==> config.mk <==
export PLATFORM = ihp-sg13g2
export DESIGN_NAME = dma_rd_sched
export DESIGN_NICKNAME = d
export VERILOG_FILES = /design/src/rtl/dma_rd_sched.sv
export SDC_FILE = /design/constraint.sdc
export NUM_CORES = 1
export LEC_CHECK = 0
export BUFFER_PORTS_ARGS = -buffer_cell sg13g2_buf_2
export CAP_MARGIN = 20
export CORE_ASPECT_RATIO = 1.75
export CORE_MARGIN = 20
export CORE_UTILIZATION = 38
export CTS_BUF_LIST = sg13g2_buf_4
export DETAILED_ROUTE_END_ITERATION = 7
export PLACE_DENSITY = 0.53
export SLEW_MARGIN = 20
export SYNTH_ARGS = -nofsm -noshare
export SYNTH_HDL_FRONTEND = slang
export SYNTH_SLANG_ARGS = --single-unit
export TNS_END_PERCENT = 10
==> constraint.sdc <==
create_clock -name aclk -period 5.1 [get_ports aclk]
set_input_delay 0.51 -clock aclk [delete_from_list [all_inputs] [get_ports aclk]]
set_output_delay 0.51 -clock aclk [all_outputs]
set_load 0.02 [all_outputs]
==> src/rtl/dma_rd_sched.sv <==
// Round-robin read scheduler: NCH DMA channels share one AXI4-Lite read master,
// one beat outstanding, each channel served for at most QUANTUM beats per turn.
module dma_rd_sched #(
    parameter  int NCH     = 4,
    parameter  int QUANTUM = 4,
    localparam int CW      = (NCH > 1) ? $clog2(NCH) : 1,
    localparam int QW      = $clog2(QUANTUM + 1)
) (
    input  logic          aclk,
    input  logic          aresetn,
    input  logic          cfg_valid,
    input  logic [CW-1:0] cfg_ch,
    input  logic [31:0]   cfg_addr,
    input  logic [15:0]   cfg_len,
    output logic [NCH-1:0] ch_busy,
    output logic [NCH-1:0] ch_done,
    output logic [NCH-1:0] ch_err,
    output logic [31:0]   dma_m_axi_araddr,
    output logic          dma_m_axi_arvalid,
    input  logic          dma_m_axi_arready,
    input  logic [31:0]   dma_m_axi_rdata,
    input  logic [1:0]    dma_m_axi_rresp,
    input  logic          dma_m_axi_rvalid,
    output logic          dma_m_axi_rready,
    output logic          out_valid,
    output logic [CW-1:0] out_ch,
    output logic [31:0]   out_data,
    output logic [1:0]    out_resp,
    input  logic          out_ready
);

    typedef enum logic [1:0] {IDLE, AR, R} state_t;

    state_t        state;
    logic [31:0]   addr_q [NCH];
    logic [15:0]   rem_q  [NCH];
    logic [NCH-1:0] busy_q;
    logic [NCH-1:0] err_q;
    logic [NCH-1:0] done_q;
    logic [CW-1:0] cur_ch;
    logic [CW-1:0] rr_ptr;
    logic [QW-1:0] qcnt;

    logic          cfg_acc;
    logic          beat;
    logic [15:0]   rem_nxt;
    logic [QW-1:0] qcnt_nxt;
    logic [CW-1:0] rr_nxt;
    logic [CW-1:0] sel;
    logic          found;
    int            j;

    assign cfg_acc  = cfg_valid && (int'(cfg_ch) < NCH) &&
                      !busy_q[cfg_ch] && (cfg_len != 16'd0);
    assign beat     = (state == R) && dma_m_axi_rvalid && out_ready;
    assign rem_nxt  = rem_q[cur_ch] - 16'd1;
    assign qcnt_nxt = qcnt + 1'b1;
    assign rr_nxt   = (int'(cur_ch) == NCH - 1) ? '0 : cur_ch + 1'b1;

    // First busy channel at or after rr_ptr, wrapping around.
    always_comb begin
        sel   = rr_ptr;
        found = 1'b0;
        j     = 0;
        for (int i = 0; i < NCH; i++) begin
            j = (int'(rr_ptr) + i) % NCH;
            if (!found && busy_q[CW'(j)]) begin
                found = 1'b1;
                sel   = CW'(j);
            end
        end
    end

    assign dma_m_axi_arvalid = (state == AR);
    assign dma_m_axi_araddr  = (state == AR) ? addr_q[cur_ch] : '0;
    assign dma_m_axi_rready  = (state == R) && out_ready;
    assign out_valid         = (state == R) && dma_m_axi_rvalid;
    assign out_ch            = cur_ch;
    assign out_data          = dma_m_axi_rdata;
    assign out_resp          = dma_m_axi_rresp;

    assign ch_busy = busy_q;
    assign ch_done = done_q;
    assign ch_err  = err_q;

    always_ff @(posedge aclk or negedge aresetn) begin
        if (!aresetn) begin
            state  <= IDLE;
            busy_q <= '0;
            err_q  <= '0;
            done_q <= '0;
            cur_ch <= '0;
            rr_ptr <= '0;
            qcnt   <= '0;
            for (int i = 0; i < NCH; i++) begin
                addr_q[i] <= '0;
                rem_q[i]  <= '0;
            end
        end else begin
            done_q <= '0;
            if (cfg_acc) begin
                addr_q[cfg_ch] <= cfg_addr;
                rem_q[cfg_ch]  <= cfg_len;
                err_q[cfg_ch]  <= 1'b0;
                busy_q[cfg_ch] <= 1'b1;
            end
            unique case (state)
                IDLE: begin
                    if (found) begin
                        cur_ch <= sel;
                        qcnt   <= '0;
                        state  <= AR;
                    end
                end
                AR: begin
                    if (dma_m_axi_arready)
                        state <= R;
                end
                R: begin
                    if (beat) begin
                        addr_q[cur_ch] <= addr_q[cur_ch] + 32'd4;
                        rem_q[cur_ch]  <= rem_nxt;
                        qcnt           <= qcnt_nxt;
                        if (dma_m_axi_rresp != 2'b00)
                            err_q[cur_ch] <= 1'b1;
                        if (rem_nxt == 16'd0) begin
                            busy_q[cur_ch] <= 1'b0;
                            done_q[cur_ch] <= 1'b1;
                        end
                        if (rem_nxt != 16'd0 && qcnt_nxt < QW'(QUANTUM)) begin
                            state <= AR;
                        end else begin
                            rr_ptr <= rr_nxt;
                            state  <= IDLE;
                        end
                    end
                end
                default: state <= IDLE;
            endcase
        end
    end

endmodule
=== After elaboration in Yosys (flattened, before gate mapping) ===
Index checks and enable logic that the tools add are counted.

* $lt $le $gt $ge: 13
* Eq/ne operators: 6
* Bitwise logic cells: 9
* $add $sub $neg: 7
* Reductions and logical operators: 27
* Muxes and demuxes: 70

{| class="wikitable"
|+ Operators by type and width
! cell !! count
|-
| $mux W128 || 3
|-
| $bwmux W128 || 2
|-
| $mux W64 || 3
|-
| $mux W32 || 5
|-
| $bwmux W64 || 2
|-
| $demux W32 S2 || 2
|-
| $bmux W32 S2 || 1
|-
| $demux W16 S2 || 2
|-
| $mux W16 || 4
|-
| $mux W4 || 11
|-
| $add A32 B3 Y32 const B || 1
|-
| $bmux W16 S2 || 1
|-
| $reduce_bool A16 Y1 || 2
|-
| $logic_not A16 Y1 || 1
|-
| $lt A2 B4 Y1 const B || 4
|-
| $mux W1 || 16
|-
| $sub A16 B1 Y16 const B || 1
|-
| $mux W2 || 7
|-
| $logic_and A1 B1 Y1 || 13
|-
| $bmux W1 S2 || 5
|-
| $reduce_and A3 Y1 || 3
|-
| $and A4 B4 Y4 || 2
|-
| $not A4 Y4 || 2
|-
| $or A4 B4 Y4 || 2
|-
| other kinds (22) || 37
|}

* Bits of input ports: 90
* Word-level logic and storage cells: 147
* Flip-flop bits (word level): 213
* Output and inout bits: 83

=== Depth between registers and ports, before layout ===
Gate-level depths: netlist (run 1).

* Depth in word-level cells: 15
* Gate-level depth with buffers: 11
* Gate-level depth less buffers: 6

=== Worst setup path after synthesis (run 1) ===
Ideal clock, no wire load.

* Kind: flip-flop to output port
* Start: register cur_ch[1] (netlist: out_ch[1])
* End: output port dma_m_axi_araddr[0]
* Path buffers: 5
* Data arrival time: 1.249 ns
* Path slack: 3.341 ns
* Stages on the path, launching flop included: 8
* Data required time: 4.590 ns
* Cell sequence: dfrbpq_1 > buf_8 > buf_16 > buf_16 > buf_16 > buf_1 > mux4_1 > and2_1

* Word-level cells in the longest chain between the ends: 5

{| class="wikitable"
|+ RTL lines
! what !! line !! source
|-
| start, declared || 40 || <nowiki>logic [CW-1:0] cur_ch;</nowiki>
|-
| start signal, assigned || 110 || <nowiki>cur_ch <= sel;</nowiki>
|-
| $not A2 Y3 (implied by the code) || 75 || <nowiki>assign dma_m_axi_araddr = (state == AR) ? addr_q[cur_ch] : '0;</nowiki>
|-
| $bmux W32 S2 || 75 ||
|-
| $mux W32 (implied by the code) (2 in series) || 75 ||
|-
| $mux W32 || 75 ||
|-
| end, declared || 18 || <nowiki>output logic [31:0] dma_m_axi_araddr,</nowiki>
|}

No other way between the ends. The select of a mux whose other input is x is not followed.

=== Worst setup path in the final report (run 1) ===
* Start: register cur_ch[1] (netlist: out_ch[1])
* End: register addr_q[81] (netlist bit)

* Word-level cells in the longest chain between the ends: 8
* Elaborated cells on any way between the ends: 13
* Classes of those cells: add/sub: 1; order compare: 2; mux: 8; bitwise: 1; reduce/logical: 1

{| class="wikitable"
|+ RTL lines
! what !! line !! source
|-
| $not A2 Y3 (implied by the code) * || 121 || <nowiki>addr_q[cur_ch] <= addr_q[cur_ch] + 32'd4;</nowiki>
|-
| $bmux W32 S2 (tied with other cells) || 121 ||
|-
| $mux W32 (implied by the code) or $logic_and A1 B1 Y1 (tied branches) || 121 ||
|-
| $mux W32 (implied by the code) || 121 ||
|-
| $add A32 B3 Y32 or $demux W32 S2 (tied branches) || 121 ||
|-
| $bwmux W128 * || 121 ||
|-
| $mux W128 * || 120 || <nowiki>if (beat) begin</nowiki>
|-
| $mux W128 * || 107 || <nowiki>unique case (state)</nowiki>
|-
| end signal, assigned by index || 102 || <nowiki>addr_q[cfg_ch] <= cfg_addr;</nowiki>
|-
| end signal, assigned by index || 121 ||
|-
| end, declared || 35 || <nowiki>logic [31:0] addr_q [NCH];</nowiki>
|}

Every way passes the cells marked *; elsewhere a longest branch is shown, timed or not. The select of a mux whose other input is x is not followed.
A chain may end at the register's enable or synchronous reset.

==> impl_metrics.csv, run 1 <==
group,metric,value,unit
drt,num_vias,9504,
finish,antenna-diode-count,0,
global_routing,grt_pass1_wl,77.4,mm
finish,final_nets,1476,
yosys,synth_area_per_cell,18.6,um2
yosys,ys_top_cells_by_area,"dfrbpq_1, mux2_1, mux4_1",
power_and_ir_drop,finalPower,4.77,mW
drt,drt_wl_total,51.2,mm
critical_path,setup.worst_path.class,"flop to flop",
floorplanning,die-area,81400,um2
floorplanning,initial_core_util,0.387,
yosys,synth_sequential_area_ratio,0.461,
global_routing,gr-usage-all-layers,0.0836,
drt,drt_pass1_iterations,4,
critical_path,critical_path.max_fanout,8,
timing,setup_total_negative_slack,0,ns
yosys,dominantRegCellSynth,"dfrbpq_1",
min_path,worstHoldPathType,"primary input to flop",
clocking,cts_hold_buf,0,
placement,place.detailed.instances,1340,
clocking,clock_tree_from_tritoncts,"built",
clocking,number_of_levels_in_the_clock_h_tree,3,
yosys,yosys.cell_count.top_type,"dfrbpq_1",
run,maxCapViolCount,0,
timing,clock_skew,0.0209,ns
yosys,postSynthRegisterBits,213,
placement,post-dp-hpwl,39.0,mm
global_routing,first_global_vias,10200,
placement,detailed_place.area,23400,um2
critical_path,critical_path.startpoint_type,"flop",
floorplanning,die_x,224,um
floorplanning,height_of_the_die,363,um
global_routing,grt-ovfl-total,0,
yosys,synthCells,1219,
placement,globalplace.congestion,0.526,
yosys,yosysTopAreaCellShare,0.461,
finish,fin_area,24300,um2
timing,hold_slack,0.276,ns
clocking,clk_path_buf_depth,3,
placement,port_buffers,108,
timing,max_freq,329,MHz
drt,vias_per_cell,6.73,
yosys,total_nets_after_synthesis,1309,
timing,timing.final.crit_period,3.04,ns
yosys,synth.largest_area_cell,"dfrbpq_1",
drt,drt-wirelength-per-cell,36.3,um
global_routing,antenna_found_initial,0,
yosys,netlist_area_before_placement,22600,um2
finish,layoutNonFillerInstCount,1412,
timing,finalSetupViolations,0,
clocking,post_cts.repair.setup_buffers,0,
run_status,outcome,"finished clean",
power_and_ir_drop,irDropWorstVdd,1.95,mV
clocking,cts.clk_slew.worst_paths,0.05,ns
yosys,ys_warn_count,1,
floorplanning,top_level_ports,173,
drt,drt_drc_violations_left,0,
floorplanning,tapcell_count,0,
yosys,synthTopCellsByCount,"dfrbpq_1, mux2_1, nand2_1",
timing,worst_slack,2.06,ns
global_routing,grt_start_max_net_pins,9,
yosys,ys_types,29,
clocking,total_cts_buffers,44,
timing,drv_slew,0,
finish,drive_above_1_share,0.118,
timing,tightest_slew,0.797,ns
floorplanning,floorplan.rows,84,
clocking,clock-sinks,213,
floorplanning,core-area,58400,um2
critical_path,required,5.39,ns
finish,final.fill_count,3602,
clocking,cts-root-buf,"buf_4",
power_and_ir_drop,cellPowerDensity,196,nW/um2
critical_path,critical_path_arrival,3.33,ns
clocking,cts_repair_resize_count,0,
timing,number_of_max_fanout_violations_in_the_final_report,0,
drt,dr.first_iter.drc_count,484,
placement,post-place-ws,2.00,ns
finish,sequential_cell_area,10400,um2
finish,multi_input_comb_area,10900,um2
timing,slew-limit-headroom,0.682,
drt,ant_nets,0,
timing,rsz0062_at_grt,"false",
clocking,skew_pair_late_insertion_delay,0.43,ns
finish,utilization,0.416,
finish,syn2layout_area_growth,7.40,%
power_and_ir_drop,power.leakage,2240,nW
timing,period_share,0.597,
critical_path,critPathCaptureType,"flop",
timing,hold_violations,0,
sequential cells by signal, indices dropped and copies added (netlist names):
register,count
addr_q,128
rem_q,64
ch_busy,4
ch_done,4
ch_err,4
qcnt,3
out_ch,2
rr_ptr,2
state,2
critical path, cell delays in order (launching register included):
cell and delay, ns:
dfrbpq_1 0.27, buf_1 0.23, buf_1 0.40, buf_1 0.39
mux4_1 0.32, nand4_1 0.23, nor2_1 0.40, buf_1 0.24
nand3_1 0.13, xor2_1 0.19, a21oi_1 0.10
worst paths after layout:
path / from / end / slack (ns) / depth (start not counted)
max: out_ch[1] / addr_q[81] / 2.06 / 10
min: dma_m_axi_arready / state[1] / 0.28 / 3
max reg2reg: out_ch[1] / addr_q[81] / 2.06 / 10
min reg2reg: ch_err[0] / ch_err[0] / 0.29 / 2
max in group asynchronous: aresetn / addr_q[40] / 3.58 / 6
min in group asynchronous: aresetn / addr_q[118] / 0.36 / 1
layer usage:
metal | GRT usage | up-vias | wire (um)
Metal1 | - | 4835 | -
Metal2 | 0.217 | 4554 | 28600
Metal3 | 0.127 | 115 | 21900
Metal4 | 0.000751 | 0 | 727
Metal5 | 0 | - | 0
report_power, final:
part	internal [mW]	switching, mW
combinational	0.529	0.742
clock	0.369	0.446
sequential	2.58	0.0946
placed cells by master (no fill, tap or decap), types with 32 or more instances in the layout:
master | Yosys | routed
and2_1 | 39 | 39
mux2_1 | 195 | 195
nand2_1 | 157 | 157
nor2_1 | 77 | 77
mux4_1 | 48 | 48
inv_1 | 14 | 32
dfrbpq_1 | 213 | 213
a21oi_1 | 71 | 71
buf_4 | 4 | 49
buf_2 | 9 | 108
buf_1 | 114 | 147
o21ai_1 | 150 | 150
cell families (layout without fill, tap and decap cells):
kind of cell,after synthesis,in the layout,share of synthesized area
DFF,213,213,0.461
and+or+nand+nor,349,349,0.127
AOI/OAI and AO/OA,221,221,0.0886
xor gates and xnor gates,45,45,0.0289
muxes,243,243,0.237
buffers and inverters,148,341,0.0573
layout make-up:
type,instances,share of cell area
multi-input combinational,858,0.448
inverter,14,0.00314
clock inverter,23,0.00553
clock buffer,49,0.0293
sequential,213,0.430
timing repair buffer,255,0.0843
No activity file was read; power rests on OpenSTA's default activity.
==> run 2: changes to the inputs <==
Settings changed: ABC_AREA set to 1, PLACE_DENSITY 0.53 to 0.56.
Clock period 5.1 ns to 2.7 ns, I/O delays scaled along.
==> impl_metrics.csv, run 2 <==
group,metric,value,unit
critical_path,required,2.97,ns
min_path,hold_path.startpoint,"dma_m_axi_arready",
global_routing,top_usage_layer,"Metal2",
clocking,cts-root-buf,"buf_4",
critical_path,worstSetupPathDepth,19,
critical_path,cp.buffers_inverters,5,
clocking,skew_pair_late_insertion_delay,0.41,ns
finish,registers.top_by_ff_count,"addr_q",
critical_path,cp_cell_sequence,"buf_1 -> nor2_2 -> buf_1 -> nand2_2 -> o21ai_1 -> nor2_2 -> nor2_2 -> nand4_1 -> buf_2 -> nor3_2 -> nand4_1 -> buf_2 -> nor3_2 -> nand3_1 -> nor3_1 -> buf_2 -> xnor2_1 -> nand2_1 -> nand2_1",
drt,detailroute.wirelength.metal3,25.0,mm
power_and_ir_drop,internal_power,8.08,mW
yosys,yosysTopAreaCellShare,0.497,
floorplanning,core-area,54200,um2
power_and_ir_drop,switching_share,0.329,
global_routing,gr-usage-all-layers,0.0999,
floorplanning,top_level_ports,173,
global_routing,grt_start_max_net_pins,9,
drt,routedLengthmetal2,30.2,mm
yosys,dominantRegCellSynth,"dfrbpq_1",
timing,slew-limit-headroom,0.805,
floorplanning,floorplan.rows,81,
min_path,worst_hold_path.endpoint,"state[1]",
finish,most-common-layout-cells,"nand2_1, a22oi_1, dfrbpq_1, inv_1",
power_and_ir_drop,cellPowerDensity,518,nW/um2
drt,ant_nets,0,
placement,post-place-ws,-0.0405,ns
drt,drt_wl_total,58.7,mm
placement,port_buffers,108,
timing,max_freq,395,MHz
clocking,clock_tree_from_tritoncts,"built",
drt,drt_drc_violations_left,0,
finish,flip_flop_count_of_the_largest_register_after_layout,128,
yosys,yosys.cell_count.top_type,"nand2_1",
yosys,ys_top_cells_by_area,"dfrbpq_1, a22oi_1, nand2_1",
min_path,worst_hold_path.num_cells,3,
clocking,clock-sinks,213,
clocking,number_of_levels_in_the_clock_h_tree,3,
finish,syn2layout_area_growth,10.7,%
global_routing,first_global_vias,11300,
clocking,total_cts_buffers,44,
critical_path,worstReg2RegEnd,"addr_q[122]",
run,maxCapViolCount,0,
critical_path,critical_path.startpoint_type,"flop",
floorplanning,die_x,218,um
timing,tightest_slew,0.489,ns
drt,dr_wl_metal4,3.49,mm
global_routing,grt_util_metal2,0.260,
power_and_ir_drop,irDropWorstVdd,9.84,mV
clocking,cts_hold_buf,0,
critical_path,critical_path.max_fanout,8,
yosys,synthTopCellsByCount,"nand2_1, a22oi_1, dfrbpq_1",
critical_path,cp_top_family,"simple AND/OR/NAND/NOR gates",
critical_path,setup.worst_path.class,"flop to flop",
timing,clock_skew,0.0211,ns
timing,setup_total_negative_slack,0,ns
timing,number_of_max_fanout_violations_in_the_final_report,0,
drt,drt_pass1_iterations,5,
placement,post-dp-hpwl,45.3,mm
critical_path,reg2reg_slack,0.17,ns
global_routing,groute.layer.metal3.usage,0.148,
yosys,synth_sequential_area_ratio,0.497,
floorplanning,tapcell_count,0,
yosys,synth.largest_area_cell,"dfrbpq_1",
yosys,postSynthRegisterBits,213,
critical_path,logic_depth_of_the_worst_register_to_register_path,19,
timing,rsz0062_at_grt,"true",
critical_path,critPathCaptureType,"flop",
power_and_ir_drop,net-switching-power,3.97,mW
global_routing,groute.layer.metal4.usage,0.00496,
timing,finalSetupViolations,0,
run_status,outcome,"finished clean",
global_routing,antenna_found_initial,0,
critical_path,critical_path_arrival,2.80,ns
floorplanning,height_of_the_die,351,um
clocking,clk_path_buf_depth,3,
power_and_ir_drop,power.leakage,2010,nW
placement,globalplace.congestion,0.512,
floorplanning,die-area,76400,um2
min_path,worstHoldPathType,"primary input to flop",
drt,num_vias,11400,
floorplanning,initial_core_util,0.387,
finish,final_nets,1734,
yosys,total_nets_after_synthesis,1519,
critical_path,worst_r2r_startpoint,"out_ch[0]",
timing,drv_slew,0,
clocking,cts.clk_slew.worst_paths,0.05,ns
yosys,netlist_area_before_placement,21000,um2
drt,dr.first_iter.drc_count,847,
power_and_ir_drop,pwr-share-seq,0.536,
finish,antenna-diode-count,0,
finish,drive_above_1_share,0.132,
yosys,synth_area_per_cell,14.7,um2
finish,reg.largest.list,"addr_q x128, rem_q x64",
timing,timing.final.crit_period,2.53,ns
power_and_ir_drop,p_clk_frac,0.124,
yosys,ys_warn_count,1,
critical_path,timing.critical_path.slowest_cell_delay,0.18,ns
power_and_ir_drop,comb_power_share,0.340,
global_routing,grt-ovfl-total,0,
timing,period_share,0.937,
timing,worst_slack,0.170,ns
drt,drt-wirelength-per-cell,35.2,um
global_routing,grt_pass1_wl,86.4,mm
critical_path,cpMaxStageDelayCell,"dfrbpq_1",
finish,commonest_non_fill_non_tap_cell_in_the_layout,"nand2_1",
yosys,synthCells,1429,
yosys,ys_types,32,
timing,hold_violations,0,
drt,vias_per_cell,6.86,
run 2: worst reg2reg max path, stage by stage, from the launching register on:
cell and delay (ns):
dfrbpq_1 0.18, buf_1 0.13, nor2_2 0.18, buf_1 0.12, nand2_2 0.04, o21ai_1 0.05, nor2_2 0.11, nor2_2 0.13
nand4_1 0.12, buf_2 0.12, nor3_2 0.13, nand4_1 0.12, buf_2 0.15, nor3_2 0.13, nand3_1 0.13, nor3_1 0.12
buf_2 0.14, xnor2_1 0.17, nand2_1 0.10, nand2_1 0.05
run 2: metrics by stage:
| stage | utilization | instances | hold WS, ns | cell area, um2 | total power [mW] |
|---|---|---|---|---|---|
| 3_3_place_gp | 0.411 | 1587 | 0.288 | 22300 | 10.5 |
| 4_1_cts | 0.426 | 1657 | 0.0317 | 23100 | 12.0 |
| 5_1_grt | 0.429 | 1668 | 0.0114 | 23200 | 12.7 |
| 2_1_floorplan | - | 1429 | 0.277 | 21000 | 9.17 |
| 6_report | 0.429 | 1668 | 0.0585 | 23200 | 12.0 |
| 3_5_place_dp | 0.411 | 1587 | 0.291 | 22300 | 10.5 |
run 2: layout make-up:
type | count | area (um2)
clock buffers | 49 | 711
clock inverters | 21 | 120
fillers | 3488 | 31000
inverters | 151 | 851
multi-input cells | 932 | 8620
flip-flops and latches | 213 | 10400
repair buffers | 302 | 2500
run 2: how the worst max path moves through the flow:
stage	from	end	slack [ns]
floorplan	out_ch[1]	addr_q[27]	0.55
global placement	out_ch[1]	addr_q[31]	-0.006
detailed placement	out_ch[1]	addr_q[95]	-0.04
CTS	out_ch[1]	addr_q[95]	0.02
global route	out_ch[0]	rr_ptr[1]	-0.01
finish	out_ch[0]	addr_q[122]	0.17
run 2: repair_timing:
| action | CTS | global route |
|---|---|---|
| pin swaps | 1 | 7 |
| setup endpoints to repair | 12 | 58 |
| resized for setup | 2 | 15 |
| setup buffers | 0 | 11 |
run 2: kinds of logic (layout without fill, tap and decap cells):
family                    after synthesis  in the layout  share of synthesized area
and+or+nand+nor                       498            498                      0.193
AOI/OAI and AO/OA                     405            405                      0.196
buffers and inverters                 284            523                     0.0933
DFF                                   213            213                      0.497
xor gates and xnor gates               29             29                     0.0200
run 2: power groups by stage:
stage          clock network, mW  logic, mW  registers [mW]
2_1_floorplan                  0       2.81            6.36
3_5_place_dp                   0       4.01            6.50
4_1_cts                     1.50       4.04            6.45
3_3_place_gp                   0       3.98            6.50
6_report                    1.50       4.10            6.45
5_1_grt                     1.62       4.55            6.54
run 2: metal layers:
layer,part of all wire,up-vias
Metal1,-,5494
Metal2,0.51,5464
Metal3,0.43,477
Metal4,0.060,4
Metal5,0.00061,-
==> run 3: changes to the inputs <==
Settings changed: ABC_AREA 1 to 0, PLACE_DENSITY 0.56 to 0.55.
==> impl_metrics.csv, run 3 (same netlist as run 1, synthesis figures left out) <==
group,metric,value,unit
timing,timing.final.crit_period,2.33,ns
clocking,cts.clk_slew.worst_paths,0.05,ns
critical_path,timing.critical_path.slowest_cell_delay,0.35,ns
floorplanning,initial_core_util,0.387,
finish,commonest_non_fill_non_tap_cell_in_the_layout,"dfrbpq_1",
floorplanning,core-area,58400,um2
drt,num_vias,9956,
global_routing,gr-usage-all-layers,0.0861,
power_and_ir_drop,cellPowerDensity,367,nW/um2
timing,hold_slack,0.135,ns
clocking,cts-root-buf,"buf_4",
run_status,outcome,"finished clean",
finish,drive_above_1_share,0.137,
power_and_ir_drop,power.leakage,2230,nW
floorplanning,die-area,81400,um2
timing,drv_slew,0,
drt,dr_wl_metal4,1.41,mm
clocking,clk_path_buf_depth,3,
placement,post-dp-hpwl,40.5,mm
drt,drt_wl_total,53.0,mm
floorplanning,top_level_ports,173,
finish,syn2layout_area_growth,8.95,%
timing,hold_violations,0,
placement,detailed_place.area,23800,um2
run,maxCapViolCount,0,
clocking,skew_pair_late_insertion_delay,0.42,ns
drt,vias_per_cell,6.94,
critical_path,cp_top_family,"buffers and inverters",
critical_path,critical_path.startpoint_type,"flop",
clocking,clock_tree_from_tritoncts,"built",
global_routing,grt_pass1_wl,79.0,mm
clocking,total_cts_buffers,44,
critical_path,critical_path.max_fanout,8,
finish,reg.largest.list,"addr_q x128, rem_q x64",
critical_path,required,2.97,ns
timing,clock_skew,0.0197,ns
timing,slew-limit-headroom,0.639,
finish,most-common-layout-cells,"dfrbpq_1, mux2_1, nand2_1, o21ai_1, buf_1",
critical_path,cp_cell_sequence,"buf_2 -> buf_1 -> mux4_1 -> nand4_1 -> nor2_1 -> buf_1 -> nand4_1 -> xor2_1 -> a21oi_1",
global_routing,grt-ovfl-total,0,
timing,number_of_max_fanout_violations_in_the_final_report,0,
finish,layoutNonFillerInstCount,1435,
timing,rsz0062_at_grt,"false",
critical_path,setup.worst_path.class,"flop to flop",
drt,drt_pass1_iterations,5,
floorplanning,height_of_the_die,363,um
floorplanning,tapcell_count,0,
floorplanning,die_x,224,um
timing,finalSetupViolations,0,
finish,antenna-diode-count,0,
critical_path,cpMaxStageDelayCell,"dfrbpq_1",
drt,drt-wirelength-per-cell,36.9,um
finish,final_nets,1504,
global_routing,grt_start_max_net_pins,9,
timing,tightest_slew,0.904,ns
global_routing,antenna_found_initial,0,
timing,max_freq,430,MHz
timing,worst_slack,0.372,ns
drt,detailroute.wirelength.metal3,21.9,mm
power_and_ir_drop,finalPower,9.04,mW
critical_path,critical_path_arrival,2.60,ns
finish,utilization,0.422,
global_routing,first_global_vias,10200,
critical_path,cp.buffers_inverters,3,
drt,dr.first_iter.drc_count,474,
critical_path,critPathCaptureType,"flop",
finish,registers.top_by_ff_count,"addr_q",
placement,globalplace.congestion,0.528,
clocking,clock-sinks,213,
placement,port_buffers,108,
timing,setup_total_negative_slack,0,ns
power_and_ir_drop,irDropWorstVdd,4.22,mV
drt,routedLengthmetal2,29.7,mm
finish,flip_flop_count_of_the_largest_register_after_layout,128,
drt,route.top_layer_used,"Metal4",
placement,post-place-ws,0.188,ns
finish,fin_area,24600,um2
timing,period_share,0.862,
min_path,worstHoldPathType,"primary input to async pin",
floorplanning,floorplan.rows,84,
drt,ant_nets,0,
placement,place.detailed.instances,1367,
drt,drt_drc_violations_left,0,
clocking,number_of_levels_in_the_clock_h_tree,3,
-- run 3: cell count changes in the layout (fill, tap and decap cells not counted), sizes merged, moves of 11 or more --
cell,delta
a21oi,+54
a221oi,-12
a22oi,-214
and2,+28
buf,-20
inv,-140
mux2,+195
mux4,+48
nand2,-102
nand2b,-11
nand3,-55
nor2,-12
o21ai,-11
-- run 3: area by class of cell --
type | count | area (um2)
Fill cell | 3540 | 33700
Multi-Input combinational cell | 858 | 10900
Sequential cell | 213 | 10400
Timing Repair Buffer | 283 | 2420
Clock buffer | 49 | 711
Clock inverter | 18 | 109
Inverter | 14 | 76.2
-- run 3: metal layers --
metal   up-vias  global-route usage
Metal3      203               0.123
Metal1     4885                   -
Metal5        -                   0
Metal2     4868               0.233
Metal4        0            0.000268
-- run 3: report_power, final --
group          internal [mW]  switching, mW
logic                   1.01           1.43
registers               4.88          0.192
clock network          0.691          0.833
total                   6.58           2.46
-- run 3: repair_timing --
action | in CTS | in global routing
setup buffers | 0 | 0
hold endpoints to repair | 1 | 0
resized for setup | 0 | 0
hold buffers | 1 | 0
-- run 3: final timing paths --
kind / from / end / slack [ns] / cells after the start
max: out_ch[0] / addr_q[19] / 0.37 / 9
min: aresetn / addr_q[25] / 0.14 / 1
max reg2reg: out_ch[0] / addr_q[19] / 0.37 / 9
min reg2reg: ch_err[2] / ch_err[2] / 0.29 / 2
max in group asynchronous: aresetn / rem_q[11] / 1.76 / 4
min in group aclk: dma_m_axi_rresp[1] / ch_err[0] / 0.14 / 3
